The PDK used here is ASAP7 with modified .lib files: the timing, capacitance and power values were changed, while the .lef, .gds and wire RC files are unchanged. All results below are for the modified .lib, and differ from what the original PDK gives.

**src/rtl/lieat_trap_pkg.sv**
```systemverilog
// Shared constants and state encoding for the commit-stage trap/return sequencer.
package lieat_trap_pkg;

    localparam int unsigned XLEN = 32;

    localparam logic [11:0] CsrNone    = 12'h000;
    localparam logic [11:0] CsrMstatus = 12'h300;
    localparam logic [11:0] CsrMtvec   = 12'h305;
    localparam logic [11:0] CsrMepc    = 12'h341;
    localparam logic [11:0] CsrMcause  = 12'h342;

    localparam logic [3:0] CauseIllegal = 4'd2;
    localparam logic [3:0] CauseBreak   = 4'd3;
    localparam logic [3:0] CauseEcallM  = 4'd11;

    localparam int unsigned MstatusMie   = 3;
    localparam int unsigned MstatusMpie  = 7;
    localparam int unsigned MstatusMppLo = 11;
    localparam int unsigned MstatusMppHi = 12;

    typedef enum logic [2:0] {
        StIdle   = 3'd0,
        StTRd    = 3'd1,
        StTWe    = 3'd2,
        StTWs    = 3'd3,
        StRedirT = 3'd4,
        StRRd    = 3'd5,
        StRWs    = 3'd6,
        StRedirR = 3'd7
    } trap_st_e;

endpackage

```
**src/rtl/lieat_general_dfflr.sv**
```systemverilog
// Generic load-enabled flop with asynchronous active-low reset to zero.
module lieat_general_dfflr #(
    parameter int unsigned DW = 32
) (
    input  logic          i_clk,
    input  logic          i_rstn,
    input  logic          i_lden,
    input  logic [DW-1:0] i_dnxt,
    output logic [DW-1:0] o_qout
);

    logic [DW-1:0] r_q;

    always_ff @(posedge i_clk or negedge i_rstn) begin
        if (!i_rstn) begin
            r_q <= '0;
        end else if (i_lden) begin
            r_q <= i_dnxt;
        end
    end

    assign o_qout = r_q;

endmodule

```
**src/rtl/lieat_trap_mstatus_upd.sv**
```systemverilog
// Combinational mstatus next-values for trap entry and for mret.
module lieat_trap_mstatus_upd
    import lieat_trap_pkg::*;
#(
    parameter int unsigned XLEN = 32
) (
    input  logic [XLEN-1:0] i_ms,
    output logic [XLEN-1:0] o_ms_trap,
    output logic [XLEN-1:0] o_ms_mret
);

    always_comb begin
        o_ms_trap = i_ms;
        o_ms_trap[MstatusMpie] = i_ms[MstatusMie];
        o_ms_trap[MstatusMie]  = 1'b0;
        o_ms_trap[MstatusMppHi:MstatusMppLo] = 2'b11;

        o_ms_mret = i_ms;
        o_ms_mret[MstatusMie]  = i_ms[MstatusMpie];
        o_ms_mret[MstatusMpie] = 1'b1;
        o_ms_mret[MstatusMppHi:MstatusMppLo] = 2'b11;
    end

endmodule

```
**src/rtl/lieat_exu_com_trapctrl.sv**
```systemverilog
// Commit-stage trap/mret sequencer: drives CSR commit/IFU-read ports and the front-end redirect.
module lieat_exu_com_trapctrl
    import lieat_trap_pkg::*;
#(
    parameter int unsigned XLEN = 32
) (
    input  logic            i_clk,
    input  logic            i_rstn,
    input  logic            i_cmt_valid,
    output logic            o_cmt_ready,
    input  logic            i_cmt_ecall,
    input  logic            i_cmt_ebreak,
    input  logic            i_cmt_illegal,
    input  logic            i_cmt_mret,
    input  logic [XLEN-1:0] i_cmt_pc,
    output logic            o_csr_ena,
    output logic            o_csr_write,
    output logic            o_csr_read,
    output logic [11:0]     o_csr_idx,
    output logic [XLEN-1:0] o_csr_wdata,
    output logic [11:0]     o_csr_idx2,
    output logic [XLEN-1:0] o_csr_wdata2,
    input  logic [XLEN-1:0] i_csr_rdata,
    output logic            o_ifu_csr_ren,
    output logic [11:0]     o_ifu_csr_idx,
    input  logic [XLEN-1:0] i_ifu_csr_rdata,
    output logic            o_flush_req,
    output logic [XLEN-1:0] o_flush_pc,
    input  logic            i_flush_ack,
    output logic            o_trap_busy
);

    trap_st_e        r_st;
    trap_st_e        w_st_nxt;
    logic [2:0]      w_st_raw;
    logic [XLEN-1:0] r_epc;
    logic [3:0]      r_cause;
    logic [XLEN-1:0] r_ms;
    logic [3:0]      w_cause_nxt;
    logic            w_exc;
    logic            w_exc_acc;
    logic            w_ms_lden;
    logic [XLEN-1:0] w_ms_trap;
    logic [XLEN-1:0] w_ms_mret;
    logic            w_unused;

    assign w_exc       = i_cmt_illegal | i_cmt_ebreak | i_cmt_ecall;
    assign w_exc_acc   = i_cmt_valid & o_cmt_ready & w_exc;
    assign w_ms_lden   = (r_st == StTRd) | (r_st == StRRd);
    assign w_cause_nxt = i_cmt_illegal ? CauseIllegal :
                         i_cmt_ebreak  ? CauseBreak   : CauseEcallM;

    lieat_general_dfflr #(.DW(3)) u_st (
        .i_clk  (i_clk),
        .i_rstn (i_rstn),
        .i_lden (1'b1),
        .i_dnxt (w_st_nxt),
        .o_qout (w_st_raw)
    );
    assign r_st = trap_st_e'(w_st_raw);

    lieat_general_dfflr #(.DW(XLEN)) u_epc (
        .i_clk  (i_clk),
        .i_rstn (i_rstn),
        .i_lden (w_exc_acc),
        .i_dnxt (i_cmt_pc),
        .o_qout (r_epc)
    );

    lieat_general_dfflr #(.DW(4)) u_cause (
        .i_clk  (i_clk),
        .i_rstn (i_rstn),
        .i_lden (w_exc_acc),
        .i_dnxt (w_cause_nxt),
        .o_qout (r_cause)
    );

    lieat_general_dfflr #(.DW(XLEN)) u_ms (
        .i_clk  (i_clk),
        .i_rstn (i_rstn),
        .i_lden (w_ms_lden),
        .i_dnxt (i_csr_rdata),
        .o_qout (r_ms)
    );

    lieat_trap_mstatus_upd #(.XLEN(XLEN)) u_ms_upd (
        .i_ms      (r_ms),
        .o_ms_trap (w_ms_trap),
        .o_ms_mret (w_ms_mret)
    );

    assign o_cmt_ready = (r_st == StIdle);
    assign o_trap_busy = ~o_cmt_ready;

    always_comb begin
        w_st_nxt      = r_st;
        o_csr_ena     = 1'b0;
        o_csr_write   = 1'b0;
        o_csr_read    = 1'b0;
        o_csr_idx     = CsrNone;
        o_csr_wdata   = '0;
        o_csr_idx2    = CsrNone;
        o_csr_wdata2  = '0;
        o_ifu_csr_ren = 1'b0;
        o_ifu_csr_idx = CsrNone;
        o_flush_req   = 1'b0;
        o_flush_pc    = '0;
        unique case (r_st)
            StIdle: begin
                // A valid commit with no flag is consumed without any action.
                if (i_cmt_valid) begin
                    if (w_exc) begin
                        w_st_nxt = StTRd;
                    end else if (i_cmt_mret) begin
                        w_st_nxt = StRRd;
                    end
                end
            end
            StTRd: begin
                o_csr_ena  = 1'b1;
                o_csr_read = 1'b1;
                o_csr_idx  = CsrMstatus;
                w_st_nxt   = StTWe;
            end
            StTWe: begin
                o_csr_ena    = 1'b1;
                o_csr_write  = 1'b1;
                o_csr_idx    = CsrMepc;
                o_csr_wdata  = {r_epc[XLEN-1:1], 1'b0};
                o_csr_idx2   = CsrMcause;
                o_csr_wdata2 = {{(XLEN-4){1'b0}}, r_cause};
                w_st_nxt     = StTWs;
            end
            StTWs: begin
                o_csr_ena   = 1'b1;
                o_csr_write = 1'b1;
                o_csr_idx   = CsrMstatus;
                o_csr_wdata = w_ms_trap;
                w_st_nxt    = StRedirT;
            end
            StRedirT: begin
                o_ifu_csr_ren = 1'b1;
                o_ifu_csr_idx = CsrMtvec;
                o_flush_req   = 1'b1;
                o_flush_pc    = {i_ifu_csr_rdata[XLEN-1:2], 2'b00};
                if (i_flush_ack) begin
                    w_st_nxt = StIdle;
                end
            end
            StRRd: begin
                o_csr_ena  = 1'b1;
                o_csr_read = 1'b1;
                o_csr_idx  = CsrMstatus;
                w_st_nxt   = StRWs;
            end
            StRWs: begin
                o_csr_ena   = 1'b1;
                o_csr_write = 1'b1;
                o_csr_idx   = CsrMstatus;
                o_csr_wdata = w_ms_mret;
                w_st_nxt    = StRedirR;
            end
            StRedirR: begin
                o_ifu_csr_ren = 1'b1;
                o_ifu_csr_idx = CsrMepc;
                o_flush_req   = 1'b1;
                o_flush_pc    = {i_ifu_csr_rdata[XLEN-1:1], 1'b0};
                if (i_flush_ack) begin
                    w_st_nxt = StIdle;
                end
            end
            default: begin
                w_st_nxt = StIdle;
            end
        endcase
    end

    // Alignment bits are intentionally dropped from the saved PC and redirect target.
    assign w_unused = ^{r_epc[0], i_ifu_csr_rdata[0]};

endmodule

```
**config.mk**
```make
export PLATFORM = asap7
export DESIGN_NAME = lieat_exu_com_trapctrl
export DESIGN_NICKNAME = d
export VERILOG_FILES = /design/src/rtl/lieat_trap_pkg.sv /design/src/rtl/lieat_general_dfflr.sv /design/src/rtl/lieat_trap_mstatus_upd.sv /design/src/rtl/lieat_exu_com_trapctrl.sv
export SDC_FILE = /design/constraint.sdc
export NUM_CORES = 1
export LEC_CHECK = 0
export BUFFER_PORTS_ARGS = -buffer_cell BUFx3_ASAP7_75t_R
export CORE_ASPECT_RATIO = 1.25
export CORE_UTILIZATION = 28
export CORNER = WC
export CTS_CLUSTER_SIZE = 14
export DETAILED_ROUTE_END_ITERATION = 10
export PLACE_DENSITY = 0.57
export SYNTH_ARGS = -nofsm -noshare
export SYNTH_HDL_FRONTEND = slang
export SYNTH_SLANG_ARGS = --single-unit
export WC_NLDM_LIB_FILES = /design/modified/asap7sc7p5t_AO_RVT_SS_nldm_211120.lib /design/modified/asap7sc7p5t_INVBUF_RVT_SS_nldm_220122.lib /design/modified/asap7sc7p5t_OA_RVT_SS_nldm_211120.lib /design/modified/asap7sc7p5t_SIMPLE_RVT_SS_nldm_211120.lib /design/modified/asap7sc7p5t_SEQ_RVT_SS_nldm_220123.lib
```
**constraint.sdc**
```tcl
# times in ps, capacitances in fF
create_clock -name i_clk -period 900 [get_ports i_clk]
set_input_delay 180 -clock i_clk [delete_from_list [all_inputs] [get_ports i_clk]]
set_output_delay 180 -clock i_clk [all_outputs]
set_load 2 [all_outputs]
```
**asap7_excerpts/config.mk**
```make
# Some lines of asap7/config.mk
# The design's config.mk overrides what is set with ?=.
export DONT_USE_CELLS          = *x1p*_ASAP7* *xp*_ASAP7*
export DONT_USE_CELLS          += SDF* ICG*
export IO_PLACER_H             ?= M4
export IO_PLACER_V             ?= M5
export MIN_ROUTING_LAYER       ?= M2
export MIN_CLK_ROUTING_LAYER   ?= M4
export MAX_ROUTING_LAYER       ?= M7
```
**asap7_excerpts/tech.lef**
```lef
# Some lines of asap7/lef/asap7_tech_1x_201209.lef
LAYER M1
  TYPE ROUTING ;
  DIRECTION VERTICAL ;
  PITCH 0.036 ;
  WIDTH 0.018 ;
END M1
LAYER M2
  TYPE ROUTING ;
  DIRECTION HORIZONTAL ;
  WIDTH 0.018 ;
  PITCH 0.045 0.036 ;
END M2
LAYER M3
  TYPE ROUTING ;
  DIRECTION VERTICAL ;
  PITCH 0.036 ;
  WIDTH 0.018 ;
END M3
LAYER M4
  TYPE ROUTING ;
  DIRECTION HORIZONTAL ;
  PITCH 0.048 ;
  WIDTH 0.024 ;
END M4
LAYER M5
  TYPE ROUTING ;
  DIRECTION VERTICAL ;
  PITCH 0.048 ;
  WIDTH 0.024 ;
END M5
LAYER M6
  TYPE ROUTING ;
  DIRECTION HORIZONTAL ;
  PITCH 0.064 ;
  WIDTH 0.032 ;
END M6
LAYER M7
  TYPE ROUTING ;
  DIRECTION VERTICAL ;
  PITCH 0.064 ;
  WIDTH 0.032 ;
  TYPE ROUTING ;
  DIRECTION VERTICAL ;
END M7
# Some lines of asap7/lef/asap7sc7p5t_28_R_1x_220121a.lef
SITE asap7sc7p5t
  CLASS CORE ;
  SIZE 0.054 BY 0.270 ;
END asap7sc7p5t
```
**asap7_excerpts/setRC.tcl**
```tcl
# Some lines of asap7/setRC.tcl
# kohm/um and fF/um, for estimates until the routed wires are extracted.
set_layer_rc -layer M2 -resistance 4.62311E-02 -capacitance 1.84542E-01
set_layer_rc -layer M3 -resistance 3.63251E-02 -capacitance 1.53955E-01
set_layer_rc -layer M4 -resistance 2.03083E-02 -capacitance 1.89434E-01
set_layer_rc -layer M5 -resistance 1.93005E-02 -capacitance 1.71593E-01
set_layer_rc -layer M6 -resistance 1.18619E-02 -capacitance 1.76146E-01
set_layer_rc -layer M7 -resistance 1.25311E-02 -capacitance 1.47030E-01
set_wire_rc -signal -resistance 3.23151E-02 -capacitance 1.73323E-01
set_wire_rc -clock -resistance 5.13971E-02 -capacitance 1.44549E-01
```
**asap7_excerpts/modified/cells.lib**
```liberty
/* modified .lib: these are not the original PDK's values */
/* An excerpt, not the whole library; the values are the modified ones that the flow read. Cells:
   for some kinds of gate, the type with the most total area after synthesis of run 1. It also
   covers part of the worst setup path after synthesis of run 1. Delay tables are given for some
   arcs of that path, cut to the rows and columns near its slews and loads. Further tables are
   examples, with their first few index points only. All files have the units and conditions of the
   first. Other cells, attributes and tables are omitted. */
/* /design/modified/asap7sc7p5t_AO_RVT_SS_nldm_211120.lib (modified) */
library (asap7sc7p5t_AO_RVT_SS_nldm_211120) {
  delay_model : table_lookup;
  capacitive_load_unit (1,ff);
  leakage_power_unit : "1pW";
  time_unit : "1ps";
  voltage_unit : "1V";
  nom_voltage : 0.63;
  lu_table_template (delay_template_7x7_x1) {
    variable_1 : input_net_transition;
    variable_2 : total_output_net_capacitance;
  }
  power_lut_template (power_template_7x7_x1) {
    variable_1 : input_transition_time;
    variable_2 : total_output_net_capacitance;
  }
  cell (AO21x1_ASAP7_75t_R) {
    area : 0.08748;
    leakage_power () {
      value : 2106.15;
    }
    pin (Y) {
      direction : output;
      function : "(A1 * A2) + (B)";
      timing () {
        related_pin : "A1";
        timing_sense : positive_unate;
        timing_type : combinational;
        cell_rise (delay_template_7x7_x1) {
          index_1 ("5, 10");
          index_2 ("0.72, 1.44");
          values ( \
            "27.7194, 33.6178", \
            "29.1378, 35.0398" \
          );
        }
      }
      internal_power () {
        related_pin : "B";
        when : "(!A1 * !A2)";
        rise_power (power_template_7x7_x1) {
          index_1 ("5, 10, 20");
          index_2 ("0.72, 1.44, 2.88");
          values ( \
            "0.0677053, 0.0699263, 0.0716237", \
            "0.0657441, 0.0680511, 0.0699089", \
            "0.0621382, 0.0641794, 0.0664908" \
          );
        }
      }
    }
    pin (A1) {
      direction : input;
      capacitance : 0.355009;
    }
    pin (A2) {
      direction : input;
      capacitance : 0.364494;
    }
    pin (B) {
      direction : input;
      capacitance : 0.365107;
    }
  }
}
/* /design/modified/asap7sc7p5t_INVBUF_RVT_SS_nldm_220122.lib (modified) */
library (asap7sc7p5t_INVBUF_RVT_SS_nldm_211120) {
  lu_table_template (delay_template_7x7_x1) {
    variable_1 : input_net_transition;
    variable_2 : total_output_net_capacitance;
  }
  power_lut_template (power_template_7x7_x1) {
    variable_1 : input_transition_time;
    variable_2 : total_output_net_capacitance;
  }
  cell (BUFx2_ASAP7_75t_R) {
    area : 0.0729;
    leakage_power () {
      value : 5487.97;
    }
    pin (Y) {
      direction : output;
      function : "A";
      timing () {
        related_pin : "A";
        timing_sense : positive_unate;
        timing_type : combinational;
        cell_fall (delay_template_7x7_x1) {
          index_1 ("20, 40");
          index_2 ("1.44, 2.88, 5.76");
          values ( \
            "34.2767, 39.1113, 47.3275", \
            "41.5888, 46.4313, 54.6149" \
          );
        }
      }
      internal_power () {
        related_pin : "A";
        rise_power (power_template_7x7_x1) {
          index_1 ("5, 10");
          index_2 ("1.44, 2.88, 5.76");
          values ( \
            "0.106809, 0.111673, 0.115481", \
            "0.105332, 0.110034, 0.113882" \
          );
        }
      }
    }
    pin (A) {
      direction : input;
      capacitance : 0.501435;
    }
  }
  cell (INVx1_ASAP7_75t_R) {
    area : 0.04374;
    leakage_power () {
      value : 1195.1;
    }
    pin (Y) {
      direction : output;
      function : "!A";
      timing () {
        related_pin : "A";
        timing_sense : negative_unate;
        timing_type : combinational;
        cell_fall (delay_template_7x7_x1) {
          index_1 ("20, 40, 80, 160");
          index_2 ("2.88, 5.76");
          values ( \
            "17.7089, 27.9001", \
            "23.3047, 33.4869", \
            "32.1403, 44.7811", \
            "43.8675, 61.8107" \
          );
        }
      }
    }
    pin (A) {
      direction : input;
      capacitance : 0.451437;
    }
  }
}
/* /design/modified/asap7sc7p5t_OA_RVT_SS_nldm_211120.lib (modified) */
library (asap7sc7p5t_OA_RVT_SS_nldm_211120) {
  lu_table_template (delay_template_7x7_x1) {
    variable_1 : input_net_transition;
    variable_2 : total_output_net_capacitance;
  }
  cell (OAI22x1_ASAP7_75t_R) {
    area : 0.1458;
    leakage_power () {
      value : 4167.79;
    }
    pin (Y) {
      direction : output;
      function : "(!A1 * !A2) + (!B1 * !B2)";
      timing () {
        related_pin : "A1";
        timing_sense : negative_unate;
        timing_type : combinational;
        cell_rise (delay_template_7x7_x1) {
          index_1 ("5, 10");
          index_2 ("0.72, 1.44, 2.88");
          values ( \
            "12.2957, 16.1008, 23.5533", \
            "13.2485, 17.0949, 24.6028" \
          );
        }
      }
    }
    pin (A1) {
      direction : input;
      capacitance : 0.927191;
    }
    pin (A2) {
      direction : input;
      capacitance : 1.0573;
    }
    pin (B1) {
      direction : input;
      capacitance : 0.846164;
    }
    pin (B2) {
      direction : input;
      capacitance : 0.976162;
    }
  }
}
/* /design/modified/asap7sc7p5t_SIMPLE_RVT_SS_nldm_211120.lib (modified) */
library (asap7sc7p5t_SIMPLE_RVT_SS_nldm_211120) {
  lu_table_template (delay_template_7x7_x1) {
    variable_1 : input_net_transition;
    variable_2 : total_output_net_capacitance;
  }
  cell (AND2x2_ASAP7_75t_R) {
    area : 0.08748;
    leakage_power () {
      value : 6075.26;
    }
    pin (Y) {
      direction : output;
      function : "(A * B)";
      timing () {
        related_pin : "A";
        timing_sense : positive_unate;
        timing_type : combinational;
        cell_fall (delay_template_7x7_x1) {
          index_1 ("20, 40");
          index_2 ("2.88, 5.76");
          values ( \
            "42.0344, 50.5345", \
            "49.8679, 58.4014" \
          );
        }
      }
    }
    pin (A) {
      direction : input;
      capacitance : 0.389322;
    }
    pin (B) {
      direction : input;
      capacitance : 0.426638;
    }
  }
  cell (NAND2x1_ASAP7_75t_R) {
    area : 0.08748;
    leakage_power () {
      value : 2539.55;
    }
    pin (Y) {
      direction : output;
      function : "(!A) + (!B)";
    }
    pin (A) {
      direction : input;
      capacitance : 0.656678;
    }
    pin (B) {
      direction : input;
      capacitance : 0.656355;
    }
  }
  cell (NAND2x2_ASAP7_75t_R) {
    area : 0.1458;
    pin (Y) {
      direction : output;
      function : "(!A) + (!B)";
      timing () {
        related_pin : "B";
        timing_sense : negative_unate;
        timing_type : combinational;
        cell_rise (delay_template_7x7_x1) {
          index_1 ("10, 20, 40, 80");
          index_2 ("2.88, 5.76");
          values ( \
            "18.6123, 27.7096", \
            "21.8211, 31.1328", \
            "28.6902, 38.3003", \
            "38.3166, 51.2609" \
          );
        }
      }
    }
    pin (A) {
      direction : input;
      capacitance : 1.27177;
    }
    pin (B) {
      direction : input;
      capacitance : 1.35677;
    }
  }
  cell (NOR2x1_ASAP7_75t_R) {
    area : 0.08748;
    leakage_power () {
      value : 3191.97;
    }
    pin (Y) {
      direction : output;
      function : "(!A * !B)";
      timing () {
        related_pin : "A";
        timing_sense : negative_unate;
        timing_type : combinational;
        cell_rise (delay_template_7x7_x1) {
          index_1 ("5, 10, 20");
          index_2 ("0.72, 1.44, 2.88");
          values ( \
            "11.9924, 15.9915, 23.9024", \
            "13.396, 17.4248, 25.3682", \
            "15.8259, 19.8847, 27.8765" \
          );
        }
      }
    }
    pin (A) {
      direction : input;
      capacitance : 0.714556;
    }
    pin (B) {
      direction : input;
      capacitance : 0.726297;
    }
  }
  cell (OR2x2_ASAP7_75t_R) {
    area : 0.08748;
    leakage_power () {
      value : 4012.2;
    }
    pin (Y) {
      direction : output;
      function : "(A) + (B)";
      timing () {
        related_pin : "A";
        timing_sense : positive_unate;
        timing_type : combinational;
        cell_rise (delay_template_7x7_x1) {
          index_1 ("5, 10, 20");
          index_2 ("1.44, 2.88, 5.76");
          values ( \
            "23.0591, 27.7495, 36.2388", \
            "24.7237, 29.4097, 37.9256", \
            "27.8777, 32.5516, 41.0471" \
          );
        }
      }
    }
    pin (A) {
      direction : input;
      capacitance : 0.406809;
    }
    pin (B) {
      direction : input;
      capacitance : 0.418666;
    }
  }
  cell (TIEHIx1_ASAP7_75t_R) {
    area : 0.04374;
    leakage_power () {
      value : 1.99748;
    }
    pin (H) {
      direction : output;
      function : "1";
    }
  }
  cell (XOR2x2_ASAP7_75t_R) {
    area : 0.16038;
    leakage_power () {
      value : 4344.82;
    }
    pin (Y) {
      direction : output;
      function : "(A * !B) + (!A * B)";
      timing () {
        related_pin : "A";
        timing_sense : positive_unate;
        timing_type : combinational;
        when : "!B";
        cell_rise (delay_template_7x7_x1) {
          index_1 ("5, 10");
          index_2 ("1.44, 2.88, 5.76");
          values ( \
            "22.6776, 26.8692, 34.0913", \
            "23.6776, 27.8602, 35.0772" \
          );
        }
      }
    }
    pin (A) {
      direction : input;
      capacitance : 0.567661;
    }
    pin (B) {
      direction : input;
      capacitance : 0.603775;
    }
  }
}
/* /design/modified/asap7sc7p5t_SEQ_RVT_SS_nldm_220123.lib (modified) */
library (asap7sc7p5t_SEQ_RVT_SS_nldm_220123) {
  lu_table_template (delay_template_7x7) {
    variable_1 : input_net_transition;
    variable_2 : total_output_net_capacitance;
  }
  power_lut_template (passive_power_template_7x1) {
    variable_1 : input_transition_time;
  }
  cell (DFFASRHQNx1_ASAP7_75t_R) {
    area : 0.37908;
    leakage_power () {
      value : 5445.97;
    }
    pin (QN) {
      direction : output;
      function : "IQN";
      timing () {
        related_pin : "CLK";
        timing_sense : non_unate;
        timing_type : rising_edge;
        cell_fall (delay_template_7x7) {
          index_1 ("5, 10, 20");
          index_2 ("1.44, 2.88");
          values ( \
            "70.8617, 82.0763", \
            "72.3258, 83.5425", \
            "75.2315, 86.4521" \
          );
        }
      }
    }
    pin (CLK) {
      direction : input;
      capacitance : 0.282088;
      internal_power () {
        when : "(!D * !RESETN * !SETN * !QN)";
        rise_power (passive_power_template_7x1) {
          index_1 ("5, 10, 20");
          values ( \
            "0.140097, 0.139059, 0.137416" \
          );
        }
      }
    }
    pin (D) {
      direction : input;
      capacitance : 0.343077;
    }
    pin (RESETN) {
      direction : input;
      capacitance : 0.457616;
    }
    pin (SETN) {
      direction : input;
      capacitance : 0.667167;
    }
    ff (IQN,IQNN) {
      clear : "!SETN";
      clocked_on : "CLK";
      next_state : "!D";
      preset : "!RESETN";
    }
  }
}
```
(results with the modified .lib)
# [After elaboration in Yosys (flattened, before gate mapping)]
# Cells that the tools add are included.
[word_totals] word_cells=44 inputBits=104 out_inout_bits=139 register_bits=71
[classes] n_mux=17 eq_ne=10 n_reduce_logical=7 n_bitwise=6
[op_table] operator="32-bit case mux with 3 select lines" count=1
[op_table] operator="32-bit case mux with 2 select lines" count=1
[op_table] operator="10-bit case mux with 2 select lines" count=2
[op_table] operator="3-bit case mux with 7 select lines" count=1
[op_table] operator="3-bit equality test, second input constant" count=4
[op_table] operator="3-bit 2-to-1 mux" count=4
[op_table] operator="4-bit 2-to-1 mux" count=3
[op_table] operator="10-bit 2-to-1 mux" count=1
[op_table] operator="3-bit by 2-bit equality test with 1-bit output, second input constant" count=2
[op_table] operator="5-bit OR reduction" count=1
[op_table] operator="1-bit 2-to-1 mux" count=4
[op_table] operator="2-bit OR reduction" count=2
[op_table] operator="4-bit OR reduction" count=1
[op_table] operator="3-bit by 1-bit equality test with 1-bit output, second input constant" count=1
[op_table] operator="3-bit zero test" count=1
[op_table] operator="3-bit by 1-bit inequality test with 1-bit output, second input constant" count=1
[op_table] operator="1-bit bitwise OR" count=3
[op_table] operator="3-bit AND reduction" count=1
[op_table] operator="3-bit OR reduction" count=1
[op_table] operator="1-bit AND" count=2
[op_table] operator="2-bit by 1-bit inequality test with 1-bit output, second input constant" count=1
[op_table] operator="2-bit inequality test, second input constant" count=1
[op_table] operator="1-bit inverter" count=1

# [Logic depth before layout (Yosys ltp)]
# Gate-level depths: netlist of run 1.
[depth] ltp_word=5 depth_mapped=6 mapped_depth_nobuf=3

# [By module]
# Synthesis of run 1 repeated with hierarchy kept, for this count alone.
[unflattened] hier_cells=720 hier_area_um2=82.567
[by_module_without_submodules] mod="lieat_general_dfflr at u_epc ..." n_inst=2 cells_each=168 seq_area_each_um2=12.131 area_per_inst_um2=23.255
[by_module_without_submodules] mod="lieat_exu_com_trapctrl" n_inst=1 cells_each=281 seq_area_each_um2=0.000 area_per_inst_um2=26.419
[by_module_without_submodules] mod="lieat_trap_mstatus_upd" n_inst=1 cells_each=66 seq_area_each_um2=0.000 area_per_inst_um2=4.753
[by_module_without_submodules] mod="lieat_general_dfflr at u_cause" n_inst=1 cells_each=21 seq_area_each_um2=1.516 area_per_inst_um2=2.785
[by_module_without_submodules] mod="lieat_general_dfflr at u_st" n_inst=1 cells_each=16 seq_area_each_um2=1.137 area_per_inst_um2=2.100

# [Worst setup path after synthesis of run 1]
# Ideal clock, no wire load.
[synth_timing] path_kind="register -> output" start="reg u_st.r_q[0] (netlist: u_st.o_qout[0])" end="out o_csr_idx2[1]" arrival_ps=333.0 required_ps=720.0 path_buffers=3 setup_slack_ps=387.0 path_stages_with_launch=7 cell_sequence="DFFASRHQNx1 -> BUFx2 -> AND2x2 -> NAND2x2 -> BUFx3 -> INVx1 -> BUFx2"
[synth_via] elab_chain_len=2
[synth_lines] element="from (decl)" line="lieat_general_dfflr.sv:12" source="logic [DW-1:0] r_q;"
[synth_lines] element="from (signal assigned)" line="lieat_general_dfflr.sv:18" source="r_q <= i_dnxt;"
[synth_lines] element="3-bit by 2-bit equality test with 1-bit output" line="lieat_exu_com_trapctrl.sv:108" source="unique case (r_st)"
[synth_lines] element="10-bit 2-to-1 mux" line="lieat_exu_com_trapctrl.sv:108"
[synth_lines] element="to (decl)" line="lieat_exu_com_trapctrl.sv:21" source="output logic [11:0] o_csr_idx2,"
# No other way between the ends.

# [Final worst setup path of run 1]
[layout_timing] start="reg u_st.r_q[1] (netlist: u_st.o_qout[1])" end="out o_csr_wdata[12]"
[layout_via] elab_chain_len=2 word_cells_on_any_way=4 cone_classes="eq/ne (3); mux (1)"
[layout_lines] element="3-bit equality test / 3-bit by 2-bit equality test with 1-bit output (equally long branches)" line="lieat_exu_com_trapctrl.sv:108"
[layout_lines] element="32-bit case mux with 3 select lines (*)" line="lieat_exu_com_trapctrl.sv:108"
[layout_lines] element="to (decl)" line="lieat_exu_com_trapctrl.sv:20" source="output logic [XLEN-1:0] o_csr_wdata,"
# Every way passes the cells marked *; elsewhere a longest branch is shown, timed or not.

# [Use of the excerpt's cells after synthesis of run 1]
[synth_cell_usage] cell_type="DFFASRHQNx1" count=67 area_um2=25.398
[synth_cell_usage] cell_type="BUFx2" count=131 area_um2=9.550
[synth_cell_usage] cell_type="AO21x1" count=65 area_um2=5.686
[synth_cell_usage] cell_type="OAI22x1" count=27 area_um2=3.937
[synth_cell_usage] cell_type="AND2x2" count=33 area_um2=2.887
[synth_cell_usage] cell_type="INVx1" count=38 area_um2=1.662
[synth_cell_usage] cell_type="NAND2x1" count=7 area_um2=0.612
[synth_cell_usage] cell_type="NOR2x1" count=7 area_um2=0.612
[synth_cell_usage] cell_type="OR2x2" count=2 area_um2=0.175
[synth_cell_usage] cell_type="XOR2x2" count=1 area_um2=0.160
[synth_cell_usage] cell_type="NAND2x2" count=1 area_um2=0.146
[synth_cell_usage] cell_type="TIEHIx1" count=1 area_um2=0.044
[synth_cell_usage] cell_type="types not in the excerpt (16)" count=112 area_um2=11.751
[synth_cell_usage] cell_type="total" count=492 area_um2=62.621

# [Worst setup path after synthesis of run 1, arc by arc]
# Ideal clock, no wire load.
[synth_path_start] path_kind="register -> output" launch_clock_arrival_ps=0.0
[synth_arcs] cell_type="DFFASRHQNx1" arc="CLK->QN" edge_in_out="rise->fall" input_slew_ps=0.0 load_cap_fF=1.84 cell_delay_ps=72.5 out_arrival_ps=72.5
[synth_arcs] cell_type="BUFx2" arc="A->Y" edge_in_out="fall->fall" input_slew_ps=38.8 load_cap_fF=4.98 cell_delay_ps=52.0 out_arrival_ps=124.5
[synth_arcs] cell_type="AND2x2" arc="A->Y" edge_in_out="fall->fall" input_slew_ps=33.3 load_cap_fF=2.90 cell_delay_ps=47.3 out_arrival_ps=171.8
[synth_arcs] cell_type="NAND2x2" arc="B->Y" edge_in_out="fall->rise" input_slew_ps=24.7 load_cap_fF=4.37 cell_delay_ps=28.3 out_arrival_ps=200.1
[synth_arcs] cell_type="BUFx3" arc="A->Y" edge_in_out="rise->rise" input_slew_ps=43.1 load_cap_fF=9.97 cell_delay_ps=56.5 out_arrival_ps=256.6
[synth_arcs] cell_type="INVx1" arc="A->Y" edge_in_out="rise->fall" input_slew_ps=55.4 load_cap_fF=4.51 cell_delay_ps=33.0 out_arrival_ps=289.6
[synth_arcs] cell_type="BUFx2" arc="A->Y" edge_in_out="fall->fall" input_slew_ps=39.8 load_cap_fF=2.00 cell_delay_ps=43.4 out_arrival_ps=333.0
[synth_path_end] arrival_ps=333.0 required_ps=720.0 setup_slack_ps=387.0

(results with the modified .lib)
==> results of run 1 <==
per-layer routing:
metal  track usage, %  share of wire, %  vias up
M7                  0                 0        -
M1                  -                 -     1696
M3               12.7                45      350
M6                  0                 0        0
M5               4.30               9.6        0
M2               13.9                34     2360
M4               3.35                11      173
report_power, final:
group | switching [uW] | leakage [uW] | total [uW] | internal, uW
combinational | 123 | 1.62 | 230 | 106
sequential | 29.2 | 0.217 | 108 | 78.6
clock | 19.2 | 0.0894 | 40.5 | 21.2
total | 171 | 1.92 | 379 | 205
per-stage QoR:
stage	hold slack [ps]	std cells	util [%]
detailed placement	64.5	766	34.5
floorplan	60.8	610	-
global placement	64.2	766	34.5
CTS	65.0	782	35.3
finish	63.6	782	35.3
global route	66.1	782	35.3
layout by cell type (no fill, tap or decap), types with 3 or more instances in the layout:
cell,netlist,layout
BUFx3,19,186
DFFASRHQNx1,67,67
TIEHIx1,1,67
AO21x1,65,65
TIELOx1,1,53
INVx1,38,40
AOI21x1,34,34
AND2x2,33,33
AND3x1,33,33
OAI22x1,27,27
BUFx4,2,9
NAND2x1,7,7
NOR2x1,7,7
BUFx2,131,7
OA21x2,4,4
BUFx10,0,3
layout make-up:
class,count,share of cell area (%)
multi-input combinational,226,29.7
tie,120,6.77
inverter,38,2.14
clock buffer,13,2.13
tap,122,4.59
sequential,67,32.8
timing repair buffer,193,21.7
clock inverter,3,0.207
cell families after synthesis:
kind of cell / count (synthesis)
DFF: 67
buffers and inverters: 197
and+or+nand+nor: 89
AOI/OAI and AO/OA: 136
other: 2
xor gates and xnor gates: 1
state kept, by name, summed over array words and instances, names as in the netlist:
name            flops
u_st.o_qout         3
u_cause.o_qout      3
u_epc.o_qout       31
u_ms.o_qout        30
path summary, 6_finish.rpt:
path	start	to	slack [ps]	cells after the start
worst min-delay path	u_cause.o_qout[1]	u_cause.o_qout[1]	64	1
min in group asynchronous	i_rstn	u_epc.o_qout[22]	138	1
worst max-delay path	u_st.o_qout[1]	o_csr_wdata[12]	113	5
worst min register to register	u_cause.o_qout[1]	u_cause.o_qout[1]	64	1
worst max register to register	u_st.o_qout[1]	u_epc.o_qout[16]	284	5
max in group asynchronous	i_rstn	u_epc.o_qout[2]	708	1
Yosys cell counts (all sizes together), types with 2 or more instances:
| library cell | count |
|---|---|
| AND2 | 34 |
| AND3 | 33 |
| AO21 | 65 |
| AO32 | 2 |
| AOI21 | 34 |
| AOI22 | 2 |
| BUF | 159 |
| DFFASRHQN | 67 |
| INV | 38 |
| NAND2 | 8 |
| NOR2 | 7 |
| OA21 | 4 |
| OAI22 | 27 |
| OR2 | 2 |
| OR3 | 2 |
==> flow_metrics.env, run 1 <==
export IMPL_seq_area_frac_synth_pct=40.6
export IMPL_rsz0062_at_grt="no"
export IMPL_start_kind="register"
export IMPL_regArea_um2=25.4
export IMPL_wire_per_inst_um=2.07
export IMPL_cts_tree="built"
export IMPL_hold_class="reg2reg"
export IMPL_htree_levels=3
export IMPL_area_delta_synth_final_pct=23.7
export IMPL_wl_m2_um=555
export IMPL_io_pins=243
export IMPL_syn_cell_area_um2=62.6
export IMPL_wl_m4_um=181
export IMPL_yosys_area_share_simple_pct=12.8
export IMPL_firstDrtPassIters=4
export IMPL_row_count=61
export IMPL_die_y_um=18.7
export IMPL_dp_hpwl_um=1200
export IMPL_timing_final_hold_violations=0
export IMPL_status="finished clean"
export IMPL_synthCells=492
export IMPL_synth_area_leaders="DFFASRHQNx1, BUFx2, AO21x1"
export IMPL_synthAdderAreaFrac_pct=0
export IMPL_grt_first_pass_wirelength_um=2410
export IMPL_dieArea_um2=288
export IMPL_crit_arrival_ps=607
export IMPL_cts_path_max_buffers=2
export IMPL_grt_max_degree=68
export IMPL_die_w_um=15.4
export IMPL_worst_setup_path_end_kind="output port"
export IMPL_synth_top_area_share_pct=40.6
export IMPL_finalSetupViolCount=0
export IMPL_max_slew_margin_rel_pct=25.0
export IMPL_final_area_um2=77.5
export IMPL_path_clk_slew_ps=31
export IMPL_async_reset_ff_share_pct=100
export IMPL_worst_slew_pin_slew_ps=240
export IMPL_multi_input_area_um2=23.0
export IMPL_nets=759
export IMPL_cts_buffers=9
export IMPL_critical_path_peak_fanout=21
export IMPL_yosys_area_top_type="DFFASRHQNx1"
export IMPL_dpl_cell_area_um2=75.7
export IMPL_drive_above_1_share_pct=37.9
export IMPL_finalCriticalPeriod_ps=787
export IMPL_slew_violations=0
export IMPL_ir_drop_uv=1190
export IMPL_maxCapViolCount=0
export IMPL_p_total_uw=379
export IMPL_port_buffers=185
export IMPL_core_um2=220
export IMPL_synth_comb_area_leader="compound AO/OA/AOI/OAI gates"
export IMPL_syn_area_per_cell_um2=0.127
export IMPL_postCtsHoldBufs=0
export IMPL_dp_worst_setup_slack_ps=204
export IMPL_grt_overflow=0
export IMPL_place_gp_congestion=0.533
export IMPL_vias_per_cell=5.86
export IMPL_final_setup_tns_ps=0
export IMPL_grt_pass1_vias=4622
export IMPL_setup_slack_ps=113
export IMPL_route_vias_total=4579
export IMPL_ant_nets=0
export IMPL_clkLatencyLatePin_ps=93
export IMPL_required_ps=720
export IMPL_skew_ps=6.55
export IMPL_crit_chain="INVx1 -> NAND2x1 -> BUFx3 -> AOI22x1 -> BUFx3"
export IMPL_crit_top_cell="BUFx3"
export IMPL_ys_warn_count=1
export IMPL_cts_resized=0
export IMPL_synth_compound_area_share_pct=23.7
export IMPL_p_leak_uw=1.92
export IMPL_drt_iter0_drc=92
export IMPL_critPathMaxStageDelay_ps=146
export IMPL_diodes=0
export IMPL_fin_crit_sh_pct=87.5
export IMPL_synthFlopType="DFFASRHQNx1"
export IMPL_cts_sinks=67
export IMPL_start_util_pct=28.5
export IMPL_cts_setup_buffers=0
export IMPL_route_m3_wl_um=729
export IMPL_synth_xor_xnor_area_share_pct=0.256
export IMPL_ys_ff_latch=67
export IMPL_grtUsageTotal_pct=6.88
export IMPL_cts_root_buf="BUFx4"
export IMPL_slowest_stage="DFFASRHQNx1"
export IMPL_fmax_ghz=1.27
export IMPL_synth_cell_types=28
export IMPL_n_fill_cell=1140
export IMPL_power_density_nw_per_um2=4890
export IMPL_worstSetupPathType="reg2out"
export IMPL_wl_um=1620
export IMPL_cp_buffers_inverters=3
export IMPL_cpLargestDelayFamily="buffers and inverters"
export IMPL_drc=0
Note: power is estimated with default switching activity, not from simulation.
==> run 2, diff against run 1 <==
--- a/config.mk
+++ b/config.mk
@@ -12,6 +12,7 @@
 export CTS_CLUSTER_SIZE = 14
 export DETAILED_ROUTE_END_ITERATION = 10
 export PLACE_DENSITY = 0.57
+export REMOVE_ABC_BUFFERS = 1
 export SYNTH_ARGS = -nofsm -noshare
 export SYNTH_HDL_FRONTEND = slang
 export SYNTH_SLANG_ARGS = --single-unit
(results with the modified .lib)
==> flow_metrics.env, run 2 (synthesis gave the netlist of run 1 again) <==
export IMPL_grtUsageTotal_pct=6.69
export IMPL_place_gp_congestion=0.516
export IMPL_wl_m4_um=211
export IMPL_largest_register_ffs=31
export IMPL_route_vias_total=4608
export IMPL_start_util_pct=28.5
export IMPL_cts_buffers=9
export IMPL_finalCriticalPeriod_ps=755
export IMPL_min_from="u_cause.o_qout[1]"
export IMPL_comb_power_share_pct=60.9
export IMPL_wl_um=1620
export IMPL_slew_violations=0
export IMPL_worst_setup_path_end_kind="output port"
export IMPL_row_count=61
export IMPL_vias_per_cell=5.89
export IMPL_worst_slew_pin_slew_ps=240
export IMPL_p_switching_uw=173
export IMPL_power_density_nw_per_um2=4890
export IMPL_hold_depth=1
export IMPL_area_delta_synth_final_pct=23.7
export IMPL_ir_drop_uv=1000
export IMPL_worstSetupPathType="reg2out"
export IMPL_grt_first_pass_wirelength_um=2370
export IMPL_cts_setup_buffers=0
export IMPL_nets=760
export IMPL_firstDrtPassIters=3
export IMPL_cts_tree="built"
export IMPL_p_leak_uw=1.92
export IMPL_route_m3_wl_um=695
export IMPL_power_frac_seq_pct=28.6
export IMPL_min_to="u_cause.o_qout[1]"
export IMPL_required_ps=720
export IMPL_wl_m2_um=612
export IMPL_drc=0
export IMPL_drive_above_1_share_pct=38.1
export IMPL_hold_ws_ps=63.9
export IMPL_final_setup_tns_ps=0
export IMPL_diodes=0
export IMPL_finalSetupViolCount=0
export IMPL_rsz0062_at_grt="no"
export IMPL_die_y_um=18.7
export IMPL_cts_root_buf="BUFx4"
export IMPL_n_fill_cell=1139
export IMPL_io_pins=243
export IMPL_core_um2=220
export IMPL_fmax_ghz=1.33
export IMPL_r2r_start="u_st.o_qout[2]"
export IMPL_layout_commonest_cell="BUFx3"
export IMPL_fin_crit_sh_pct=83.8
export IMPL_worstReg2RegEnd="u_epc.o_qout[10]"
export IMPL_die_w_um=15.4
export IMPL_hold_class="reg2reg"
export IMPL_port_buffers=185
export IMPL_max_slew_margin_rel_pct=24.9
export IMPL_path_clk_slew_ps=32
export IMPL_switching_share_pct=45.6
export IMPL_postCtsHoldBufs=0
export IMPL_wire_per_inst_um=2.06
export IMPL_reg2reg_slack_ps=401
export IMPL_status="finished clean"
export IMPL_grt_overflow=0
export IMPL_grt_pass1_vias=4532
export IMPL_timing_final_hold_violations=0
export IMPL_cts_path_max_buffers=2
export IMPL_p_clk_share_pct=10.5
export IMPL_crit_arrival_ps=575
export IMPL_grt_max_degree=68
export IMPL_start_kind="register"
export IMPL_maxCapViolCount=0
export IMPL_critical_path_peak_fanout=23
export IMPL_dieArea_um2=288
export IMPL_cts_resized=0
export IMPL_drt_iter0_drc=89
export IMPL_htree_levels=3
export IMPL_clkLatencyLatePin_ps=92
export IMPL_reg2regPathDepth=4
export IMPL_cts_sinks=67
export IMPL_dp_hpwl_um=1190
export IMPL_skew_ps=4.61
export IMPL_ant_nets=0
export IMPL_intPower_uw=204
export IMPL_final_cell_mix="BUFx3, DFFASRHQNx1, TIEHIx1, AO21x1, TIELOx1"
## run 2: cell count changes in the layout (fill, tap and decap cells not counted)
cell	before	now
INVx2	0	1
INVx1	40	39
BUFx2	7	8
BUFx10	3	2
BUFx5	1	2
## run 2: power by group through the flow
stage	sequential, uW	combinational [uW]	clock, uW
final	108	231	40.0
after global routing	111	246	43.9
after CTS	109	234	41.2
after detailed placement	110	234	0
after global placement	110	234	0
after floorplan	107	144	0
## run 2: how the worst max path moves through the flow
stage | startpoint | endpoint | slack (ps) | depth (start not counted)
floorplan | u_st.o_qout[1] | o_flush_pc[10] | 222 | 3
CTS | u_st.o_qout[2] | o_csr_wdata[12] | 136 | 5
finish | u_st.o_qout[2] | o_csr_wdata[12] | 145 | 5
global route | u_st.o_qout[2] | o_csr_wdata[12] | 111 | 5
global placement | u_st.o_qout[2] | o_csr_wdata[12] | 239 | 5
detailed placement | u_st.o_qout[2] | o_csr_wdata[12] | 242 | 5
## run 2: per-stage QoR
step	cell area, um2	total power (uW)	setup WS [ps]	utilization, %	instances
finish	77.5	379	145	35.3	783
global route	77.5	401	111	35.3	783
CTS	77.5	384	136	35.3	783
detailed placement	75.8	343	242	34.5	767
global placement	75.8	343	239	34.5	767
floorplan	55.3	251	222	-	451
## run 2: cell type report
type                            instances  area (um2)  area share (%)
Sequential cell                        67        25.4            32.8
Multi-Input combinational cell        226        23.0            29.7
Timing Repair Buffer                  194        16.9            21.7
Tie cell                              120        5.25            6.77
Tap cell                              122        3.56            4.59
Inverter                               38        1.66            2.14
Clock buffer                           13        1.56            2.01
Clock inverter                          3       0.175           0.226
## run 2: layer usage
layer	share of wire, %	GRT usage [%]	vias up
M7	0	0	-
M6	0	0	0
M5	5.9	2.86	0
M4	13	3.51	98
M3	43	12.1	327
M2	38	14.8	2485
M1	-	-	1698
## run 2: critical path, cell delays in order (launching register included)
cell,delay [ps]
DFFASRHQNx1,129
AND2x2,68
NAND2x2,103
BUFx3,96
AOI22x1,32
BUFx3,49
==> run 3, diff against run 2 <==
--- a/config.mk
+++ b/config.mk
@@ -11,7 +11,7 @@
 export CORNER = WC
 export CTS_CLUSTER_SIZE = 14
 export DETAILED_ROUTE_END_ITERATION = 10
-export PLACE_DENSITY = 0.57
+export PLACE_DENSITY = 0.59
 export REMOVE_ABC_BUFFERS = 1
 export SYNTH_ARGS = -nofsm -noshare
 export SYNTH_HDL_FRONTEND = slang
==> constraint.sdc (replaced) <==
# times in ps, capacitances in fF
create_clock -name i_clk -period 640 [get_ports i_clk]
set_input_delay 128 -clock i_clk [delete_from_list [all_inputs] [get_ports i_clk]]
set_output_delay 128 -clock i_clk [all_outputs]
set_load 2 [all_outputs]
(results with the modified .lib)
==> flow_metrics.env, run 3 (synthesis gave the netlist of run 1 again) <==
export IMPL_status="finished clean"
export IMPL_largest_register_ffs=31
export IMPL_area_delta_synth_final_pct=24.2
export IMPL_worst_slew_pin_slew_ps=198
export IMPL_cts_tree="built"
export IMPL_cpLargestDelayFamily="simple AND/OR/NAND/NOR gates"
export IMPL_diodes=0
export IMPL_cts_path_max_buffers=2
export IMPL_maxCapViolCount=0
export IMPL_dp_hpwl_um=1200
export IMPL_skew_ps=6.80
export IMPL_dpl_cell_area_um2=76.4
export IMPL_io_pins=243
export IMPL_comb_power_share_pct=63.1
export IMPL_row_count=61
export IMPL_finalSetupViolCount=0
export IMPL_power_density_nw_per_um2=6750
export IMPL_cp_buffers_inverters=2
export IMPL_core_um2=220
export IMPL_layout_commonest_cell="BUFx3"
export IMPL_power_frac_seq_pct=27.9
export IMPL_slowest_stage="DFFASRHQNx1"
export IMPL_die_w_um=15.4
export IMPL_grt_first_pass_wirelength_um=2360
export IMPL_firstDrtPassIters=4
export IMPL_postCtsHoldBufs=0
export IMPL_vias_per_cell=5.74
export IMPL_cts_sinks=67
export IMPL_switching_share_pct=46.0
export IMPL_timing_final_hold_violations=0
export IMPL_drt_iter0_drc=42
export IMPL_intPower_uw=281
export IMPL_drc=0
export IMPL_fmax_ghz=1.67
export IMPL_crit_top_cell="BUFx3"
export IMPL_die_y_um=18.7
export IMPL_crit_arrival_ps=471
export IMPL_ant_nets=0
export IMPL_drive_above_1_share_pct=38.7
export IMPL_dieArea_um2=288
export IMPL_reg2reg_slack_ps=206
export IMPL_final_setup_tns_ps=0
export IMPL_wl_um=1610
export IMPL_hold_class="reg2reg"
export IMPL_clkLatencyLatePin_ps=92
export IMPL_crit_chain="AND2x2 -> NAND2x2 -> BUFx3 -> OAI22x1 -> BUFx3"
export IMPL_nets=767
export IMPL_start_util_pct=28.5
export IMPL_p_switching_uw=242
export IMPL_grtUsageTotal_pct=6.64
export IMPL_grt_pass1_vias=4465
export IMPL_finalCriticalPeriod_ps=599
export IMPL_slew_violations=0
export IMPL_required_ps=512
export IMPL_p_clk_share_pct=9.0
export IMPL_cts_buffers=9
export IMPL_start_kind="register"
export IMPL_cts_root_buf="BUFx4"
export IMPL_grt_max_degree=51
export IMPL_fin_crit_sh_pct=93.6
export IMPL_grt_overflow=0
export IMPL_max_slew_margin_rel_pct=38.1
export IMPL_final_area_um2=77.8
export IMPL_port_buffers=185
export IMPL_htree_levels=3
export IMPL_place_gp_congestion=0.530
export IMPL_cts_resized=0
export IMPL_ir_drop_uv=1660
export IMPL_cts_setup_buffers=0
export IMPL_critical_path_peak_fanout=13
export IMPL_wire_per_inst_um=2.04
export IMPL_n_fill_cell=1139
export IMPL_critPathMaxStageDelay_ps=112
export IMPL_route_vias_total=4527
export IMPL_path_clk_slew_ps=29
export IMPL_worstSetupPathType="reg2out"
export IMPL_worst_setup_path_end_kind="output port"
export IMPL_final_cell_mix="BUFx3, DFFASRHQNx1, TIEHIx1, AO21x1, TIELOx1"
export IMPL_rsz0062_at_grt="no"
export IMPL_p_leak_uw=1.94
[run 3: cell types whose count changed in the layout (fill, tap and decap cells not counted), sizes merged]
cell,previous run,this run
INV,41,43
BUF,207,211
[run 3: layout make-up]
class                   count  area, um2  area share [%]
flip-flops and latches     67       25.4            32.7
clock buffers              10       1.12            1.44
clock inverters             5      0.306           0.394
inverters                  38       1.66            2.14
tie cells                 120       5.25            6.75
well taps                 122       3.56            4.57
multi-input cells         226       23.0            29.6
repair buffers            201       17.5            22.4
[run 3: path summary, 6_finish.rpt]
kind,from,end,cells past startpoint
hold reg to reg,u_cause.o_qout[1],u_cause.o_qout[1],1
hold / removal,u_cause.o_qout[1],u_cause.o_qout[1],1
setup reg to reg,u_st.o_qout[1],u_epc.o_qout[3],5
setup / recovery,u_st.o_qout[0],o_csr_wdata[21],5
max in group asynchronous,i_rstn,u_ms.o_qout[3],2
min in group asynchronous,i_rstn,u_epc.o_qout[16],1
[run 3: metrics by stage]
stage	hold WS (ps)	setup WS, ps	total power [uW]	util, %	cells
finish	62.4	41.0	525	35.4	789
floorplan	60.8	14.2	352	-	451
global placement	62.8	130	484	34.8	774
global route	62.2	17.2	556	35.4	789
CTS	63.4	31.2	534	35.4	789
detailed placement	63.2	133	485	34.8	774
[run 3: power groups by stage]
stage                     Clock (uW)  Combinational [uW]  Sequential, uW
after floorplan                    0                 202             150
after global placement             0                 336             148
after detailed placement           0                 336             149
after CTS                       49.6                 338             147
after global routing            52.0                 354             150
final                           47.3                 331             146
[run 3: layer usage]
layer	vias up	GRT usage [%]	wire length, um
M7	-	0	0
M6	0	0	0
M5	0	2.16	77
M4	88	4.33	273
M3	370	12.2	680
M2	2358	14.3	575
M1	1711	-	-
